===== src/rtl/cache_request_arbiter.sv =====
// cache_request_arbiter
// Two per-CPU request FIFOs feeding the shared cache through a round-robin
// arbiter. One request is issued at a time as a single-cycle valid pulse,
// and the arbiter waits for the cache to drop cache_busy before the next.
// Optional build macro: ARB_TRISTATE_IDLE_EN -- when defined, cache_request
// floats (all-Z) whenever cache_req_valid is low; otherwise it reads zero.
module cache_request_arbiter #(
    parameter int REQ_W      = 22,
    parameter int FIFO_DEPTH = 4,
    parameter int CNT_W      = 3
) (
    input  logic             clk,
    input  logic             reset,
    input  logic             p0_req_valid,
    input  logic [REQ_W-1:0] p0_request,
    output logic             p0_req_ready,
    input  logic             p1_req_valid,
    input  logic [REQ_W-1:0] p1_request,
    output logic             p1_req_ready,
    input  logic             cache_busy,
    output logic             cache_req_valid,
    output logic [REQ_W-1:0] cache_request,
    output logic             grant_id,
    output logic [CNT_W-1:0] p0_count,
    output logic [CNT_W-1:0] p1_count
);

    localparam int               PTR_W    = CNT_W - 1;
    localparam logic [CNT_W-1:0] FULL_CNT = CNT_W'(FIFO_DEPTH);

    typedef enum logic [1:0] {
        S_IDLE  = 2'd0,
        S_ISSUE = 2'd1,
        S_HOLD  = 2'd2
    } state_t;

    state_t r_state;
    state_t w_next;

    // CPU0 FIFO
    logic [REQ_W-1:0] r_p0_mem [FIFO_DEPTH];
    logic [PTR_W-1:0] r_p0_wptr;
    logic [PTR_W-1:0] r_p0_rptr;
    logic [CNT_W-1:0] r_p0_cnt;
    logic [REQ_W-1:0] w_p0_word;
    logic             w_p0_push;
    logic             w_p0_pop;
    logic             w_p0_empty;
    logic             w_p0_full;

    // CPU1 FIFO
    logic [REQ_W-1:0] r_p1_mem [FIFO_DEPTH];
    logic [PTR_W-1:0] r_p1_wptr;
    logic [PTR_W-1:0] r_p1_rptr;
    logic [CNT_W-1:0] r_p1_cnt;
    logic [REQ_W-1:0] w_p1_word;
    logic             w_p1_push;
    logic             w_p1_pop;
    logic             w_p1_empty;
    logic             w_p1_full;

    // Arbitration / output
    logic             w_take;
    logic             w_sel;
    logic [REQ_W-1:0] r_out_req;
    logic             r_grant;
    logic             r_last_grant;

    assign w_p0_empty = (r_p0_cnt == '0);
    assign w_p1_empty = (r_p1_cnt == '0);
    assign w_p0_full  = (r_p0_cnt == FULL_CNT);
    assign w_p1_full  = (r_p1_cnt == FULL_CNT);

    // A full FIFO refuses pushes even when it is being popped the same cycle.
    assign w_p0_push = p0_req_valid && !w_p0_full;
    assign w_p1_push = p1_req_valid && !w_p1_full;

    // Stored words carry the port index in the proc_id bit, whatever the CPU drove.
    always_comb begin
        w_p0_word            = p0_request;
        w_p0_word[REQ_W-1]   = 1'b0;
        w_p1_word            = p1_request;
        w_p1_word[REQ_W-1]   = 1'b1;
    end

    // CPU0 FIFO storage
    always_ff @(posedge clk or posedge reset) begin
        if (reset) begin
            for (int unsigned i = 0; i < FIFO_DEPTH; i++) begin
                r_p0_mem[i] <= '0;
            end
        end else if (w_p0_push) begin
            r_p0_mem[r_p0_wptr] <= w_p0_word;
        end
    end

    // CPU0 FIFO pointers and occupancy
    always_ff @(posedge clk or posedge reset) begin
        if (reset) begin
            r_p0_wptr <= '0;
            r_p0_rptr <= '0;
            r_p0_cnt  <= '0;
        end else begin
            if (w_p0_push) begin
                r_p0_wptr <= r_p0_wptr + 1'b1;
            end
            if (w_p0_pop) begin
                r_p0_rptr <= r_p0_rptr + 1'b1;
            end
            case ({w_p0_push, w_p0_pop})
                2'b10:   r_p0_cnt <= r_p0_cnt + 1'b1;
                2'b01:   r_p0_cnt <= r_p0_cnt - 1'b1;
                default: r_p0_cnt <= r_p0_cnt;
            endcase
        end
    end

    // CPU1 FIFO storage
    always_ff @(posedge clk or posedge reset) begin
        if (reset) begin
            for (int unsigned i = 0; i < FIFO_DEPTH; i++) begin
                r_p1_mem[i] <= '0;
            end
        end else if (w_p1_push) begin
            r_p1_mem[r_p1_wptr] <= w_p1_word;
        end
    end

    // CPU1 FIFO pointers and occupancy
    always_ff @(posedge clk or posedge reset) begin
        if (reset) begin
            r_p1_wptr <= '0;
            r_p1_rptr <= '0;
            r_p1_cnt  <= '0;
        end else begin
            if (w_p1_push) begin
                r_p1_wptr <= r_p1_wptr + 1'b1;
            end
            if (w_p1_pop) begin
                r_p1_rptr <= r_p1_rptr + 1'b1;
            end
            case ({w_p1_push, w_p1_pop})
                2'b10:   r_p1_cnt <= r_p1_cnt + 1'b1;
                2'b01:   r_p1_cnt <= r_p1_cnt - 1'b1;
                default: r_p1_cnt <= r_p1_cnt;
            endcase
        end
    end

    // Round-robin pick: lone non-empty port wins; on contention the port
    // that did not win last time goes.
    always_comb begin
        w_sel = 1'b0;
        if (!w_p0_empty && !w_p1_empty) begin
            w_sel = ~r_last_grant;
        end else if (w_p0_empty) begin
            w_sel = 1'b1;
        end
    end

    // State register
    always_ff @(posedge clk or posedge reset) begin
        if (reset) begin
            r_state <= S_IDLE;
        end else begin
            r_state <= w_next;
        end
    end

    // Next-state and pop decode
    always_comb begin
        w_next   = r_state;
        w_take   = 1'b0;
        w_p0_pop = 1'b0;
        w_p1_pop = 1'b0;
        case (r_state)
            S_IDLE: begin
                if (!cache_busy && (!w_p0_empty || !w_p1_empty)) begin
                    w_take   = 1'b1;
                    w_p0_pop = ~w_sel;
                    w_p1_pop = w_sel;
                    w_next   = S_ISSUE;
                end
            end
            S_ISSUE: begin
                w_next = S_HOLD;
            end
            S_HOLD: begin
                if (!cache_busy) begin
                    w_next = S_IDLE;
                end
            end
            default: begin
                w_next = S_IDLE;
            end
        endcase
    end

    // Capture the popped head and record which port was served
    always_ff @(posedge clk or posedge reset) begin
        if (reset) begin
            r_out_req    <= '0;
            r_grant      <= 1'b0;
            r_last_grant <= 1'b1;
        end else if (w_take) begin
            r_out_req    <= w_sel ? r_p1_mem[r_p1_rptr] : r_p0_mem[r_p0_rptr];
            r_grant      <= w_sel;
            r_last_grant <= w_sel;
        end
    end

    assign cache_req_valid = (r_state == S_ISSUE);
    assign grant_id        = r_grant;
    assign p0_req_ready    = !w_p0_full;
    assign p1_req_ready    = !w_p1_full;
    assign p0_count        = r_p0_cnt;
    assign p1_count        = r_p1_cnt;

`ifdef ARB_TRISTATE_IDLE_EN
    assign cache_request = cache_req_valid ? r_out_req : {REQ_W{1'bz}};
`else
    assign cache_request = cache_req_valid ? r_out_req : '0;
`endif

endmodule


===== config.mk =====
export PLATFORM = asap7
export DESIGN_NAME = cache_request_arbiter
export DESIGN_NICKNAME = d
export VERILOG_FILES = /design/src/rtl/cache_request_arbiter.sv
export SDC_FILE = /design/constraint.sdc
export NUM_CORES = 1
export LEC_CHECK = 0
export BUFFER_PORTS_ARGS = -buffer_cell BUFx2_ASAP7_75t_R
export CORE_AREA = 1 1 24.4 24.6
export CORNER = BC
export DETAILED_ROUTE_END_ITERATION = 10
export DIE_AREA = 0 0 25.4 25.6
export HOLD_SLACK_MARGIN = 10.0
export PLACE_DENSITY = 0.44
export SLEW_MARGIN = 25
export SYNTH_ARGS = -nofsm -noshare
export SYNTH_HDL_FRONTEND = slang
export SYNTH_SLANG_ARGS = --single-unit
export TNS_END_PERCENT = 10

===== constraint.sdc =====
# times in ps, capacitances in fF
create_clock -name clk -period 750 [get_ports clk]
set_clock_uncertainty 20 [all_clocks]
set_input_delay 150 -clock clk [delete_from_list [all_inputs] [get_ports clk]]
set_output_delay 150 -clock clk [all_outputs]
set_load 2 [all_outputs]

===== asap7_excerpts/config.mk =====
# From asap7/config.mk (excerpt)
# A value set with ?= is a default, which the design's own settings replace.
export DONT_USE_CELLS          = *x1p*_ASAP7* *xp*_ASAP7*
export DONT_USE_CELLS          += SDF* ICG*
export MIN_ROUTING_LAYER       ?= M2
export MIN_CLK_ROUTING_LAYER   ?= M4
export MAX_ROUTING_LAYER       ?= M7

===== asap7_excerpts/tech.lef =====
# From asap7/lef/asap7_tech_1x_201209.lef (excerpt)
LAYER M2
  TYPE ROUTING ;
  DIRECTION HORIZONTAL ;
  WIDTH 0.018 ;
  PITCH 0.045 0.036 ;
END M2
LAYER M3
  TYPE ROUTING ;
  DIRECTION VERTICAL ;
  PITCH 0.036 ;
  WIDTH 0.018 ;
END M3
LAYER M4
  TYPE ROUTING ;
  DIRECTION HORIZONTAL ;
  PITCH 0.048 ;
  WIDTH 0.024 ;
END M4
LAYER M5
  TYPE ROUTING ;
  DIRECTION VERTICAL ;
  PITCH 0.048 ;
  WIDTH 0.024 ;
END M5
LAYER M6
  TYPE ROUTING ;
  DIRECTION HORIZONTAL ;
  PITCH 0.064 ;
  WIDTH 0.032 ;
END M6
LAYER M7
  TYPE ROUTING ;
  DIRECTION VERTICAL ;
  PITCH 0.064 ;
  WIDTH 0.032 ;
  TYPE ROUTING ;
  DIRECTION VERTICAL ;
END M7
# From asap7/lef/asap7sc7p5t_28_R_1x_220121a.lef (excerpt)
SITE asap7sc7p5t
  CLASS CORE ;
  SIZE 0.054 BY 0.270 ;
END asap7sc7p5t

===== asap7_excerpts/setRC.tcl =====
# From asap7/setRC.tcl (excerpt)
# kohm/um and fF/um, for estimates until the routed wires are extracted.
set_layer_rc -layer M2 -resistance 4.62311E-02 -capacitance 1.84542E-01
set_layer_rc -layer M3 -resistance 3.63251E-02 -capacitance 1.53955E-01
set_layer_rc -layer M4 -resistance 2.03083E-02 -capacitance 1.89434E-01
set_layer_rc -layer M5 -resistance 1.93005E-02 -capacitance 1.71593E-01
set_layer_rc -layer M6 -resistance 1.18619E-02 -capacitance 1.76146E-01
set_layer_rc -layer M7 -resistance 1.25311E-02 -capacitance 1.47030E-01
set_wire_rc -signal -resistance 3.23151E-02 -capacitance 1.73323E-01
set_wire_rc -clock -resistance 5.13971E-02 -capacitance 1.44549E-01

===== asap7_excerpts/cells.lib =====
/* Excerpt of the cell library that the flow read, with its values unchanged. Cells: for some kinds
   of gate, the type with the most total area after synthesis of run 1. It also covers part of the
   worst setup path after layout of run 1. Delay tables are given for some arcs of that path, cut to
   the rows and columns near its slews and loads. Units and nominal conditions, the same in each
   file, are given once. Other cells, attributes and tables are omitted. */
/* asap7/lib/NLDM/asap7sc7p5t_INVBUF_RVT_FF_nldm_220122.lib.gz */
library (asap7sc7p5t_INVBUF_RVT_FF_nldm_211120) {
  delay_model : table_lookup;
  capacitive_load_unit (1,ff);
  leakage_power_unit : "1pW";
  time_unit : "1ps";
  voltage_unit : "1V";
  nom_temperature : 0;
  nom_voltage : 0.77;
  operating_conditions (PVT_0P77V_0C) {
    process : 1;
    temperature : 0;
    voltage : 0.77;
  }
  lu_table_template (delay_template_7x7_x1) {
    variable_1 : input_net_transition;
    variable_2 : total_output_net_capacitance;
  }
  cell (BUFx2_ASAP7_75t_R) {
    area : 0.0729;
    pin (Y) {
      direction : output;
      function : "A";
      max_capacitance : 92.16;
      timing () {
        related_pin : "A";
        timing_sense : positive_unate;
        timing_type : combinational;
        cell_fall (delay_template_7x7_x1) {
          index_1 ("5, 10, 20");
          index_2 ("1.44, 2.88");
          values ( \
            "13.3951, 15.6055", \
            "15.033, 17.2451", \
            "18.1586, 20.3794" \
          );
        }
      }
    }
    pin (A) {
      direction : input;
      capacitance : 0.577042;
    }
  }
}
/* asap7/lib/NLDM/asap7sc7p5t_OA_RVT_FF_nldm_211120.lib.gz */
library (asap7sc7p5t_OA_RVT_FF_nldm_211120) {
  cell (OA21x2_ASAP7_75t_R) {
    area : 0.10206;
    leakage_power () {
      value : 118.393;
    }
    pin (Y) {
      direction : output;
      function : "(A1 * B) + (A2 * B)";
      max_capacitance : 92.16;
    }
    pin (A1) {
      direction : input;
      capacitance : 0.618357;
    }
    pin (A2) {
      direction : input;
      capacitance : 0.64849;
    }
    pin (B) {
      direction : input;
      capacitance : 0.636321;
    }
  }
}
/* asap7/lib/NLDM/asap7sc7p5t_SIMPLE_RVT_FF_nldm_211120.lib.gz */
library (asap7sc7p5t_SIMPLE_RVT_FF_nldm_250407) {
  lu_table_template (delay_template_7x7) {
    variable_1 : input_net_transition;
    variable_2 : total_output_net_capacitance;
  }
  cell (NAND2x1_ASAP7_75t_R) {
    area : 0.08748;
    cell_leakage_power : 73.0228;
    leakage_power () {
      value : 73.0228;
    }
    pin (Y) {
      direction : output;
      function : "(!A) + (!B)";
      max_capacitance : 46.08;
      timing () {
        related_pin : "A";
        timing_sense : negative_unate;
        timing_type : combinational;
        cell_rise (delay_template_7x7) {
          index_1 ("80, 160, 320");
          index_2 ("1.44, 2.88, 5.76");
          values ( \
            "26.6672, 33.6571, 44.9163", \
            "37.2873, 46.4897, 61.2265", \
            "54.009, 65.6682, 85.2453" \
          );
        }
      }
    }
    pin (A) {
      direction : input;
      capacitance : 1.07898;
    }
    pin (B) {
      direction : input;
      capacitance : 1.08055;
    }
  }
  cell (NOR2x1_ASAP7_75t_R) {
    area : 0.08748;
    pin (Y) {
      direction : output;
      function : "(!A * !B)";
      max_capacitance : 46.08;
      timing () {
        related_pin : "B";
        timing_sense : negative_unate;
        timing_type : combinational;
        cell_fall (delay_template_7x7) {
          index_1 ("40, 80");
          index_2 ("0.72, 1.44");
          values ( \
            "11.1162, 14.5169", \
            "14.1667, 18.6409" \
          );
        }
      }
    }
    pin (A) {
      direction : input;
      capacitance : 1.08944;
    }
    pin (B) {
      direction : input;
      capacitance : 1.10419;
    }
  }
}
/* asap7/lib/NLDM/asap7sc7p5t_SEQ_RVT_FF_nldm_220123.lib */
library (asap7sc7p5t_SEQ_RVT_FF_nldm_220123) {
  lu_table_template (delay_template_7x7) {
    variable_1 : input_net_transition;
    variable_2 : total_output_net_capacitance;
  }
  cell (DFFASRHQNx1_ASAP7_75t_R) {
    area : 0.37908;
    leakage_power () {
      value : 190.671;
    }
    pin (QN) {
      direction : output;
      function : "IQN";
      max_capacitance : 46.08;
      timing () {
        related_pin : "CLK";
        timing_sense : non_unate;
        timing_type : rising_edge;
        cell_fall (delay_template_7x7) {
          index_1 ("5, 10, 20");
          index_2 ("11.52, 23.04, 46.08");
          values ( \
            "71.9257, 99.6584, 153.253", \
            "73.4601, 101.169, 154.744", \
            "76.2625, 103.966, 157.508" \
          );
        }
      }
    }
    pin (CLK) {
      direction : input;
      capacitance : 0.503152;
    }
    pin (D) {
      direction : input;
      capacitance : 0.623429;
    }
    pin (RESETN) {
      direction : input;
      capacitance : 0.802909;
    }
    pin (SETN) {
      direction : input;
      capacitance : 1.16446;
    }
    ff (IQN,IQNN) {
      clear : "!SETN";
      clocked_on : "CLK";
      next_state : "!D";
      preset : "!RESETN";
    }
  }
}

Word level (Yosys, flattened, before mapping) --
Cells that the tools add are included.
Operators by class: $add $sub $neg 8, equality and inequality tests 10, reduce and logical (&&, ||, !) cells 18, bitwise operators 6, magnitude comparators 6, muxes and demuxes 27
Operators with widths (count):
- $bwmux W88 | 2
- $mux W22 | 8
- $bmux W22 S2 | 2
- $demux W22 S2 | 2
- $ge A3 B3 Y1 const B | 4
- $not A2 Y3 | 4
- $pmux W3 S2 | 2
- $add A2 B1 Y2 const B | 4
- $mux W1 | 8
- $add A3 B1 Y3 const B | 2
- $eq A2 B1 Y1 const B | 3
- $eq A2 B2 Y1 const B | 3
- $eq A3 B3 Y1 const B | 2
- $logic_and A1 B1 Y1 | 6
- $logic_not A3 Y1 | 2
- $lt A3 B1 Y1 const B | 2
- $pmux W2 S3 | 1
- $sub A3 B1 Y3 const B | 2
- $logic_not A1 Y1 | 5
- $mux W2 | 2
- $ne A2 B2 Y1 const B | 2
- $reduce_bool A2 Y1 | 2
- $logic_not A2 Y1 | 1
- $not A1 Y1 | 2
- 2 further kinds | 2
Word-level totals: bits in registers 216, output and inout port bits 32, word-level logic and storage cells 93

Depth between registers and ports, before layout --
Gate-level depths: netlist of run 1.
depth after elaboration 9, mapped depth 8

Least setup slack after synthesis of run 1 --
OpenSTA, ideal clock, no wires.
path kind input -> register, start input cache_busy, end register r_out_req[10], setup slack 464.0 ps, stages 5, required time 715.3 ps, data arrival time 251.4 ps, setup time 14.7 ps, path through OR3x1 -> AO21x2 -> INVx2 -> BUFx2 -> OA21x2
On the way: cells in the longest elaborated chain, start to end 4
Ends and longest elaborated chain:
- start: declaration | RTL line 20 | input logic cache_busy,
- $logic_not A1 Y1
- $logic_and A1 B1 Y1 | RTL line 178 | if (!cache_busy && (!w_p0_empty || !w_p1_empty)) begin
- $mux W1 | RTL line 178
- $mux W1 | RTL line 176 | case (r_state)
- end signal: assignment | RTL line 206 | r_out_req <= w_sel ? r_p1_mem[r_p1_rptr] : r_p0_mem[r_p0_rptr];
- end: declaration | RTL line 65 | logic [REQ_W-1:0] r_out_req;
Every way passes these cells. A chain may end at the register's enable or synchronous reset.

Worst setup path in the final report of run 1 --
start register r_state[1], end output cache_request[21]
On the way: cells in the longest elaborated chain, start to end 2
Ends and longest elaborated chain:
- start: declaration | RTL line 37 | state_t r_state;
- start signal: assignment | RTL line 166 | r_state <= w_next;
- $eq A2 B1 Y1 | RTL line 212 | assign cache_req_valid = (r_state == S_ISSUE);
- $mux W22 | RTL line 222 | assign cache_request = cache_req_valid ? r_out_req : '0;
- end: declaration | RTL line 22 | output logic [REQ_W-1:0] cache_request,
Every way passes these cells.

Use of the excerpt's cells after synthesis of run 1 --
Cells by type:
- DFFASRHQNx1 | count 212, area 80.365 µm²
- NAND2x1 | count 258, area 22.570 µm²
- OA21x2 | count 191, area 19.493 µm²
- BUFx2 | count 28, area 2.041 µm²
- NOR2x1 | count 2, area 0.175 µm²
- other types (26) | count 417, area 37.966 µm²
- total | count 1108, area 162.611 µm²

Cell delays on the worst setup path of the routed design of run 1 --
Loads are pin plus wire capacitance. Wire resistance can move a delay away from a plain table lookup.
Start of the path: path kind register -> output, launch clock arrival 62.7 ps
Arc by arc:
- DFFASRHQNx1 | timing arc CLK->QN, edges rise->fall, input wire delay 0.0 ps, input transition 11.6 ps, load capacitance 23.28 fF, cell delay 98.1 ps
- NAND2x1 | timing arc A->Y, edges fall->rise, input wire delay 1.5 ps, input transition 132.8 ps, load capacitance 3.03 fF, cell delay 42.8 ps
- NOR2x1 | timing arc B->Y, edges rise->fall, input wire delay 0.2 ps, input transition 47.6 ps, load capacitance 1.11 fF, cell delay 13.6 ps
- BUFx2 | timing arc A->Y, edges fall->fall, input wire delay 0.2 ps, input transition 15.8 ps, load capacitance 2.21 fF, cell delay 17.9 ps
End of the path: data arrival time 237.2 ps, required time 580.0 ps, setup slack 342.8 ps

==> results of run 1 <==
[sequential cells by signal, summed over array words and instances (netlist names), 2 cells and up]
signal     count
r_p1_mem      88
r_p0_mem      84
r_out_req     22
p0_count       3
p1_count       3
r_p0_rptr      2
r_p0_wptr      2
r_p1_rptr      2
r_p1_wptr      2
r_state        2
[synthesized netlist by cell type (all sizes together), types with 3 or more instances]
cell       number  area, sq um
AND3           27         2.38
AO21           30         2.64
OA21          191         19.5
OR3            53         4.64
OR2             3        0.262
XNOR2          12         1.92
OA211          85         9.91
OAI21           6        0.700
DFFASRHQN     212         80.4
NAND2         261         23.0
BUF            83         9.56
AND2            7        0.612
INV           126         5.53
[final cells by class]
type	count	area (sq um)	area share
Clock buffer	23	5.48	0.0305
Clock inverter	1	0.0875	0.000486
Inverter	126	5.55	0.0309
Multi-Input combinational cell	686	67.1	0.373
Sequential cell	212	80.4	0.446
Tap cell	174	5.07	0.0282
Tie cell	212	9.27	0.0515
Timing Repair Buffer	91	7.06	0.0392
[path summary, 6_finish.rpt]
kind,to,slack (ps),cells past startpoint
min reg2reg,r_p1_mem[65],17,1
min,r_p1_mem[65],17,1
min in group asynchronous,r_p1_mem[48],77,2
max,cache_request[21],343,3
max reg2reg,r_out_req[10],415,6
max in group asynchronous,r_last_grant,467,3
[cell usage in the layout (no fill, tap or decap), types with 2 or more instances in the layout]
| cell type | Yosys | layout |
|---|---|---|
| OR2x2 | 3 | 3 |
| OAI21x1 | 6 | 6 |
| BUFx3 | 27 | 10 |
| BUFx2 | 28 | 82 |
| OA211x2 | 85 | 85 |
| AND3x1 | 26 | 26 |
| OR4x1 | 2 | 2 |
| XNOR2x2 | 12 | 12 |
| OR3x1 | 53 | 53 |
| OA21x2 | 191 | 191 |
| BUFx8 | 0 | 5 |
| NAND2x2 | 3 | 3 |
| AND2x2 | 7 | 7 |
| BUFx12 | 0 | 2 |
| TIEHIx1 | 1 | 212 |
| INVx1 | 125 | 124 |
| BUFx6f | 15 | 2 |
| BUFx16f | 0 | 12 |
| NAND2x1 | 258 | 258 |
| NOR2x1 | 2 | 2 |
| AO21x1 | 29 | 29 |
| DFFASRHQNx1 | 212 | 212 |
[cell families (layout without fill, tap and decap cells)]
kind of cell | count (synthesis) | count (layout) | synth area share
AO/OA/AOI/OAI | 315 | 315 | 0.204
flip-flops | 212 | 212 | 0.494
buffers and inverters | 209 | 241 | 0.0928
AND/OR/NAND/NOR | 359 | 359 | 0.196
other | 1 | 212 | 0.000269
XOR/XNOR | 12 | 12 | 0.0118
[critical path, stage by stage (launching register included)]
cell and delay (ps):
DFFASRHQNx1 98, NAND2x1 43, NOR2x1 14, BUFx2 18
[stage by stage]
| stage | cell area, sq um | hold WS [ps] | utilization | setup slack (ps) |
|---|---|---|---|---|
| final | 180 | 17.5 | 0.328 | 343 |
| after global routing | 180 | 19.0 | 0.328 | 334 |
| after detailed placement | 174 | 16.8 | 0.318 | 356 |
| after CTS | 180 | 17.4 | 0.328 | 339 |
| after floorplan | 172 | 15.6 | - | 31.4 |
| after global placement | 174 | 17.1 | 0.318 | 356 |
[routing by layer]
| metal | share of wire | routed length (microns) | global-route usage |
|---|---|---|---|
| M7 | 0 | 0 | 0 |
| M6 | 0 | 0 | 0 |
| M4 | 0.055 | 196 | 0.0112 |
| M2 | 0.46 | 1610 | 0.170 |
| M5 | 0.034 | 121 | 0.0148 |
| M3 | 0.45 | 1610 | 0.122 |
[power by group through the flow]
stage | registers [mW] | clock network [mW] | logic, mW
after floorplan | 0.898 | 0 | 1.11
after global placement | 0.947 | 0 | 1.13
after detailed placement | 0.947 | 0 | 1.14
after CTS | 0.938 | 0.365 | 1.15
after global routing | 0.951 | 0.376 | 1.20
final | 0.935 | 0.357 | 1.13
==> flow_summary.yaml, run 1 <==
sta:
  hold_viol: 0
  grt_setup_unrepaired: "no"
  timing.fmax_ghz: 2.46
  setup_viol: 0
  worst_slew_pin_slew_ps: 172
  slew_violations: 0
  final.setup.tns_ps: 0
  slew_headroom: 0.462
  min_period_ps: 407
  period_share: 0.543
power:
  report.power.total_mw: 2.43
  clockPowerShare: 0.147
  vdd_drop_max_mv: 2.92
  power.density_nw_per_um2: 13500
  combPwrFrac: 0.467
  netSwitchingFraction: 0.355
  power_frac_seq: 0.386
  power.internal_mw: 1.56
  leakage_nw: 89.6
  p_switching_mw: 0.860
grt:
  grt_max_degree: 103
  grtUsageTotal: 0.0650
  grt_pass1_wl_microns: 5330
  grt.overflow.total: 0
  grt_pass1_vias: 9104
logic_synthesis:
  ys_async_sr_fraction: 1.00
  ys_seq_area_frac: 0.494
  synth-seq-cells: 212
  syn_area_sq_um: 163
  synth_area_per_cell_sq_um: 0.147
  synthCells: 1108
  yosysWarnings: 1
  ys.flop_type: "DFFASRHQNx1"
  synth_cell_types: 31
min_path:
  hold_class: "flip-flop to flip-flop"
  min_from: "r_p1_mem[65]"
detailed_routing:
  drtIter0Drc: 230
  wl_per_cell_microns: 2.32
  dr_total_vias: 10359
  vias_per_cell: 6.79
  drtAntennaViolNets: 0
  drc_errors: 0
  wirelength_microns: 3540
  firstDrtPassIters: 4
clock_tree:
  hold_buffers: 0
  insertion_delay_ps: 64
  cts_sinks: 212
  cts.clk_slew.worst_paths_ps: 12
  h-tree-depth: 1
  cts_setup_buffers: 0
  cts_resized: 0
  cts_buffers: 14
  cts_tree: "done"
  clk_path_buf_depth: 3
  cts-root-buf: "BUFx8"
die:
  rows: 87
  start_util: 0.297
  die_w_microns: 25.4
  io_pins: 81
  core_sq_um: 548
  die_y_microns: 25.6
  die_area_sq_um: 650
critical_path:
  crit_path_end_kind: "output port"
  start_kind: "flip-flop"
  crit_path_max_fanout: 26
  crit_required_ps: 580
  crit_type: "flip-flop to output port"
  r2r_start: "r_p1_rptr[0]"
  crit_start: "r_state[1]"
  arrival_ps: 237
place:
  globalplace.congestion: 0.534
  port-buffer-count: 78
  dp.cells: 1501
  dp_hpwl_microns: 2150
layout:
  diodes: 0
  layout.nets: 1392
  fillers: 2609
  syn_to_final_growth_pct: 10.7
  final_layout_size_suffix_gt1_frac: 0.312
  stdcell_count: 1525
flow_run:
  cap_viol_max_count: 0
run_status:
  status: "complete, no violations"
(Power assumes the default switching activity.)
==> run 2, diff against run 1 <==
==> constraint.sdc (replaced) <==
# times in ps, capacitances in fF
create_clock -name clk -period 410 [get_ports clk]
set_clock_uncertainty 20 [all_clocks]
set_input_delay 82 -clock clk [delete_from_list [all_inputs] [get_ports clk]]
set_output_delay 82 -clock clk [all_outputs]
set_load 2 [all_outputs]
==> run 2 against run 1 <==
Compared with the run above:
- sequential power increased by 76%
- final cell count increased by 1.1%
- global-route usage about the same
- largest power group unchanged
- via count about the same
- clock power increased by 86%
- highest routed layer unchanged
- largest cell class unchanged
- hold slack got worse by 2.3 ps
- register-to-register slack got worse by 300 ps
==> flow_summary.yaml, run 2 (same netlist as run 1, synthesis figures left out) <==
run_status:
  status: "complete, no violations"
detailed_routing:
  drc_errors: 0
  dr_total_vias: 10354
  drtIter0Drc: 154
  drtAntennaViolNets: 0
  vias_per_cell: 6.71
  wl_per_cell_microns: 2.29
  wl_m3_microns: 1630
  wirelength_microns: 3540
  firstDrtPassIters: 4
  m2_length_microns: 1610
  wl_m4_microns: 170
die:
  start_util: 0.297
  die_w_microns: 25.4
  rows: 87
  die_y_microns: 25.6
  die_area_sq_um: 650
  core_sq_um: 548
  io_pins: 81
power:
  leakage_nw: 91.2
  netSwitchingFraction: 0.355
  power.internal_mw: 2.87
  p_switching_mw: 1.58
  power.density_nw_per_um2: 24500
  power_frac_seq: 0.370
  combPwrFrac: 0.481
  vdd_drop_max_mv: 4.77
  clockPowerShare: 0.149
place:
  post-place-ws_ps: 119
  dp_hpwl_microns: 2250
  globalplace.congestion: 0.532
  port-buffer-count: 78
layout:
  reg.largest.list: "r_p1_mem x88, r_p0_mem x84, r_out_req x22"
  final_layout_size_suffix_gt1_frac: 0.321
  diodes: 0
  largest-register: "r_p1_mem"
  syn_to_final_growth_pct: 11.8
  layout.nets: 1410
  layout_commonest_cell: "NAND2x1"
  largest_reg_flops: 88
  final_core_util: 0.332
  fillers: 2657
  final_cell_mix: "NAND2x1, DFFASRHQNx1, TIEHIx1, OA21x2, INVx1"
critical_path:
  r2r_start: "p1_count[0]"
  arrival_ps: 205
  crit_required_ps: 308
  crit_path_end_kind: "output port"
  r2r_end: "r_p1_mem[33]"
  r2r_setup_slack_ps: 119
  crit_path_max_fanout: 23
  start_kind: "flip-flop"
  crit_type: "flip-flop to output port"
  reg2reg_depth: 6
clock_tree:
  cts-root-buf: "BUFx8"
  cts_buffers: 14
  cts.clk_slew.worst_paths_ps: 16
  cts_resized: 0
  cts_tree: "done"
  insertion_delay_ps: 63
  hold_buffers: 0
  cts_setup_buffers: 0
  clk_path_buf_depth: 3
  cts_sinks: 212
  h-tree-depth: 1
sta:
  fin_ws_ps: 103
  grt_setup_unrepaired: "no"
  hold_viol: 0
  worst_slew_pin_slew_ps: 159
  setup_viol: 0
  timing.fmax_ghz: 3.25
  min_period_ps: 307
  final.setup.tns_ps: 0
  period_share: 0.750
  slew_violations: 0
  slew_headroom: 0.504
grt:
  grt_pass1_vias: 9276
  grt.busiest_layer: "M2"
  grt.overflow.total: 0
  use_m4: 0.0116
  grt_pass1_wl_microns: 5360
  grt_max_degree: 70
  grtUsageTotal: 0.0651
  m2_usage: 0.167
  grt.m3_usage: 0.124
flow_run:
  cap_viol_max_count: 0
min_path:
  min_path_cells: 2
  hold-path-endpoint: "r_p0_mem[42]"
  hold_class: "primary input to flip-flop"
  min_from: "p0_request[20]"
==> run 2: power by group through the flow <==
stage	logic [mW]	clock network, mW	registers (mW)
6_report	2.14	0.663	1.65
5_1_grt	2.27	0.701	1.67
4_1_cts	2.17	0.678	1.65
3_5_place_dp	2.16	0	1.67
3_3_place_gp	2.15	0	1.67
2_1_floorplan	2.03	0	1.63
==> run 2: final cells by class <==
class / count / area (sq um) / area share
flip-flops and latches: 212 / 80.4 / 0.442
multi-input cells: 686 / 67.1 / 0.369
tie cells: 212 / 9.27 / 0.0510
repair buffers: 109 / 8.75 / 0.0481
inverters: 126 / 5.57 / 0.0306
clock buffers: 20 / 5.42 / 0.0298
well taps: 174 / 5.07 / 0.0279
clock inverters: 3 / 0.219 / 0.00120
==> run 2: metrics by stage <==
stage / hold WS, ps / total power, mW / std cells / cell area [sq um]
6_report: 15.2 / 4.45 / 1542 / 182
5_1_grt: 12.0 / 4.64 / 1542 / 182
4_1_cts: 12.9 / 4.50 / 1542 / 182
3_5_place_dp: 16.8 / 3.83 / 1519 / 176
3_3_place_gp: 16.8 / 3.82 / 1518 / 176
2_1_floorplan: 15.6 / 3.66 / 1319 / 172
==> run 2: worst max path at each step <==
| stage | startpoint | endpoint | slack (ps) |
|---|---|---|---|
| after floorplan | reset | r_last_grant | 30 |
| after global placement | p1_req_valid | r_p1_mem[33] | 119 |
| after detailed placement | p1_req_valid | r_p1_mem[33] | 119 |
| after CTS | r_state[0] | cache_request[21] | 102 |
| after global routing | r_state[0] | cache_request[21] | 95 |
| final | r_state[0] | cache_request[7] | 103 |
==> run 2: worst max-delay path: stages (launching register included) <==
cell and delay [ps]:
DFFASRHQNx1 46, INVx1 12, BUFx3 26, AND3x1 26, BUFx2 18
==> run 2: metal layers <==
metal,share of wire,vias up
M1,-,3905
M2,0.45,6056
M3,0.46,332
M4,0.048,61
M5,0.037,0
M6,0,0
M7,0,-
==> run 3, diff against run 2 <==
--- a/config.mk
+++ b/config.mk
@@ -5,11 +5,12 @@
 export SDC_FILE = /design/constraint.sdc
 export NUM_CORES = 1
 export LEC_CHECK = 0
+export ABC_AREA = 1
 export BUFFER_PORTS_ARGS = -buffer_cell BUFx2_ASAP7_75t_R
-export CORE_AREA = 1 1 24.4 24.6
+export CORE_AREA = 1 1 24.1 24.3
 export CORNER = BC
 export DETAILED_ROUTE_END_ITERATION = 10
-export DIE_AREA = 0 0 25.4 25.6
+export DIE_AREA = 0 0 25.1 25.3
 export HOLD_SLACK_MARGIN = 10.0
 export PLACE_DENSITY = 0.44
 export SLEW_MARGIN = 25
==> constraint.sdc (replaced) <==
# times in ps, capacitances in fF
create_clock -name clk -period 290 [get_ports clk]
set_clock_uncertainty 20 [all_clocks]
set_input_delay 58 -clock clk [delete_from_list [all_inputs] [get_ports clk]]
set_output_delay 58 -clock clk [all_outputs]
set_load 2 [all_outputs]
==> run 3 against run 2 <==
Compared with the run above:
- sequential share of layout area shrank 1.5 points
- non-clock buffer count grew 100
- critical path depth is the same
- synthesized area shrank 2.6%
- clock power grew 34%
- hold slack lost 3.2 ps
- sequential power grew 39%
- largest cell class unchanged
- final cell count grew 3.8%
- wire length grew 7.2%
- global-route usage grew 0.67 points
==> flow_summary.yaml, run 3 <==
run_status:
  status: "complete, no violations"
sta:
  worst_slew_pin_slew_ps: 168
  min_period_ps: 279
  setup_viol: 0
  period_share: 0.963
  timing.fmax_ghz: 3.58
  grt_setup_unrepaired: "no"
  holdWs_ps: 12.0
  final.setup.tns_ps: 0
  hold_viol: 0
  slew_violations: 0
  slew_headroom: 0.474
critical_path:
  arrival_ps: 201
  path_cells: "INVx2, BUFx4f, AND3x1, BUFx2"
  r2r_end: "r_p0_mem[20]"
  crit_required_ps: 212
  crit_path_max_fanout: 20
  cpPeakStageDelay_ps: 46
  r2r_setup_slack_ps: 16
  start_kind: "flip-flop"
  critPathSlowestCell: "DFFASRHQNx1"
  cp_top_family: "buffers and inverters"
  crit_start: "r_state[0]"
  reg2reg_depth: 11
  crit_type: "flip-flop to output port"
  crit_path_end_kind: "output port"
  r2r_start: "p0_count[1]"
  critPathBufInv: 3
logic_synthesis:
  synth_area_per_cell_sq_um: 0.150
  synth_top_area_cell: "DFFASRHQNx1"
  synth-seq-cells: 212
  yosysWarnings: 1
  synth_cell_types: 29
  synth_top_area_share: 0.508
  synth_most_common_cell: "AO21x1"
  synth_commonest_cells: "AO21x1, DFFASRHQNx1, NAND2x1, NOR2x1, OA21x2"
  ys.flop_type: "DFFASRHQNx1"
  synthCells: 1057
  ys_async_sr_fraction: 1.00
  ys_seq_area_frac: 0.508
  syn_area_sq_um: 158
  synthTopCellsByArea: "DFFASRHQNx1, AO21x1, NAND2x1"
die:
  rows: 86
  die_area_sq_um: 635
  start_util: 0.296
  core_sq_um: 535
  io_pins: 81
  die_y_microns: 25.3
  die_w_microns: 25.1
clock_tree:
  clk_path_buf_depth: 3
  cts_buffers: 14
  h-tree-depth: 1
  cts-root-buf: "BUFx8"
  cts_tree: "done"
  cts.clk_slew.worst_paths_ps: 16
  cts_sinks: 212
  insertion_delay_ps: 63
grt:
  grt.m3_usage: 0.140
  grt.overflow.total: 0
  grt_max_degree: 56
  grt_pass1_wl_microns: 5750
  grtUsageTotal: 0.0717
  m2_usage: 0.187
  use_m4: 0.0132
  grt_pass1_vias: 9857
  grt.busiest_layer: "M2"
place:
  dp_hpwl_microns: 2430
  globalplace.congestion: 0.531
  port-buffer-count: 78
  dp.cells: 1485
detailed_routing:
  drc_errors: 0
  wirelength_microns: 3790
  vias_per_cell: 6.74
  wl_per_cell_microns: 2.37
  firstDrtPassIters: 3
  dr_total_vias: 10783
  drtAntennaViolNets: 0
  drtIter0Drc: 273
layout:
  final_core_util: 0.352
  layout.nets: 1469
  largest_reg_flops: 88
  stdcell_count: 1600
  diodes: 0
  syn_to_final_growth_pct: 18.9
  final_cell_mix: "AO21x1, DFFASRHQNx1, TIEHIx1, BUFx2, NAND2x1"
  reg.largest.list: "r_p1_mem x88, r_p0_mem x84, r_out_req x22"
  largest-register: "r_p1_mem"
  layout_commonest_cell: "AO21x1"
  final_layout_size_suffix_gt1_frac: 0.257
power:
  power.internal_mw: 3.91
  netSwitchingFraction: 0.393
  leakage_nw: 88.5
  p_switching_mw: 2.53
  clockPowerShare: 0.138
  power_frac_seq: 0.355
  vdd_drop_max_mv: 6.97
  combPwrFrac: 0.507
  power.density_nw_per_um2: 34200
min_path:
  min_path_cells: 5
  hold-path-endpoint: "r_p0_mem[8]"
  hold_class: "primary input to flip-flop"
  min_from: "p0_request[8]"
flow_run:
  cap_viol_max_count: 0
[run 3: changes by cell type after synthesis, sizes merged, moves of 25 or more]
| cell | change |
|---|---|
| NAND2 | -113 |
| AOI21 | +25 |
| OR3 | -53 |
| OA211 | -85 |
| NOR2 | +99 |
| AO21 | +210 |
| OAI21 | +42 |
| OA21 | -107 |
| INV | -75 |
[run 3: final cells by class]
| class | instances | area [sq um] |
|---|---|---|
| clock inverter | 7 | 0.554 |
| timing repair buffer | 209 | 16.9 |
| sequential | 212 | 80.4 |
| inverter | 51 | 2.46 |
| clock buffer | 17 | 4.68 |
| tap | 172 | 5.02 |
| fill | 2640 | 347 |
| multi-input combinational | 720 | 69.1 |
| tie | 212 | 9.27 |
[run 3: metrics by stage]
stage / setup slack (ps) / power (mW) / area (sq um)
finish: 10.7 / 6.44 / 188
global route: 3.22 / 6.70 / 188
CTS: 9.04 / 6.49 / 188
detailed placement: 23.8 / 5.57 / 176
global placement: 23.8 / 5.56 / 176
floorplan: 25.0 / 5.12 / 168
[run 3: worst max path at each step]
stage | to | slack (ps) | depth (start not counted)
2_1_floorplan | r_last_grant | 25 | 1
3_5_place_dp | r_p0_mem[6] | 24 | 10
4_1_cts | cache_request[7] | 9 | 4
3_3_place_gp | r_p0_mem[6] | 24 | 10
5_1_grt | cache_request[7] | 3 | 4
6_report | cache_request[7] | 11 | 4
[run 3: logic make-up after synthesis]
family,after synthesis,share of synthesized area
other,1,0.000276
buffers and inverters,124,0.0558
xor gates and xnor gates,11,0.0111
DFF,212,0.508
AOI/OAI and AO/OA,400,0.245
and+or+nand+nor,309,0.180
[run 3: per-layer routing]
layer	vias to the layer above	wire [microns]	share of wire
M1	4026	-	-
M2	6361	1760	0.46
M3	333	1790	0.47
M4	63	177	0.047
M5	0	65	0.017
M6	0	0	0
M7	-	0	0
[run 3: timing repair]
action,4_1_cts,5_1_grt
hold buffers,90,0
endpoints found under the setup margin,20,0
setup buffers,1,0
endpoints found under the hold margin,217,0
gates resized for setup,2,0
[run 3: worst reg2reg max path: stages, from the launching register on]
cell and delay, ps:
DFFASRHQNx1 58, NAND2x2 19, INVx3 12, NAND2x2 9, NAND2x2 19, INVx4 16
NAND2x2 14, OR2x2 39, BUFx6f 28, NOR2x1 8, BUFx2 15, AOI21x1 8
[run 3: power groups by stage]
stage | Clock (mW) | Combinational, mW | Sequential [mW]
global route | 0.933 | 3.45 | 2.32
detailed placement | 0 | 3.25 | 2.31
finish | 0.888 | 3.27 | 2.29
floorplan | 0 | 2.84 | 2.29
global placement | 0 | 3.25 | 2.32
CTS | 0.905 | 3.30 | 2.29
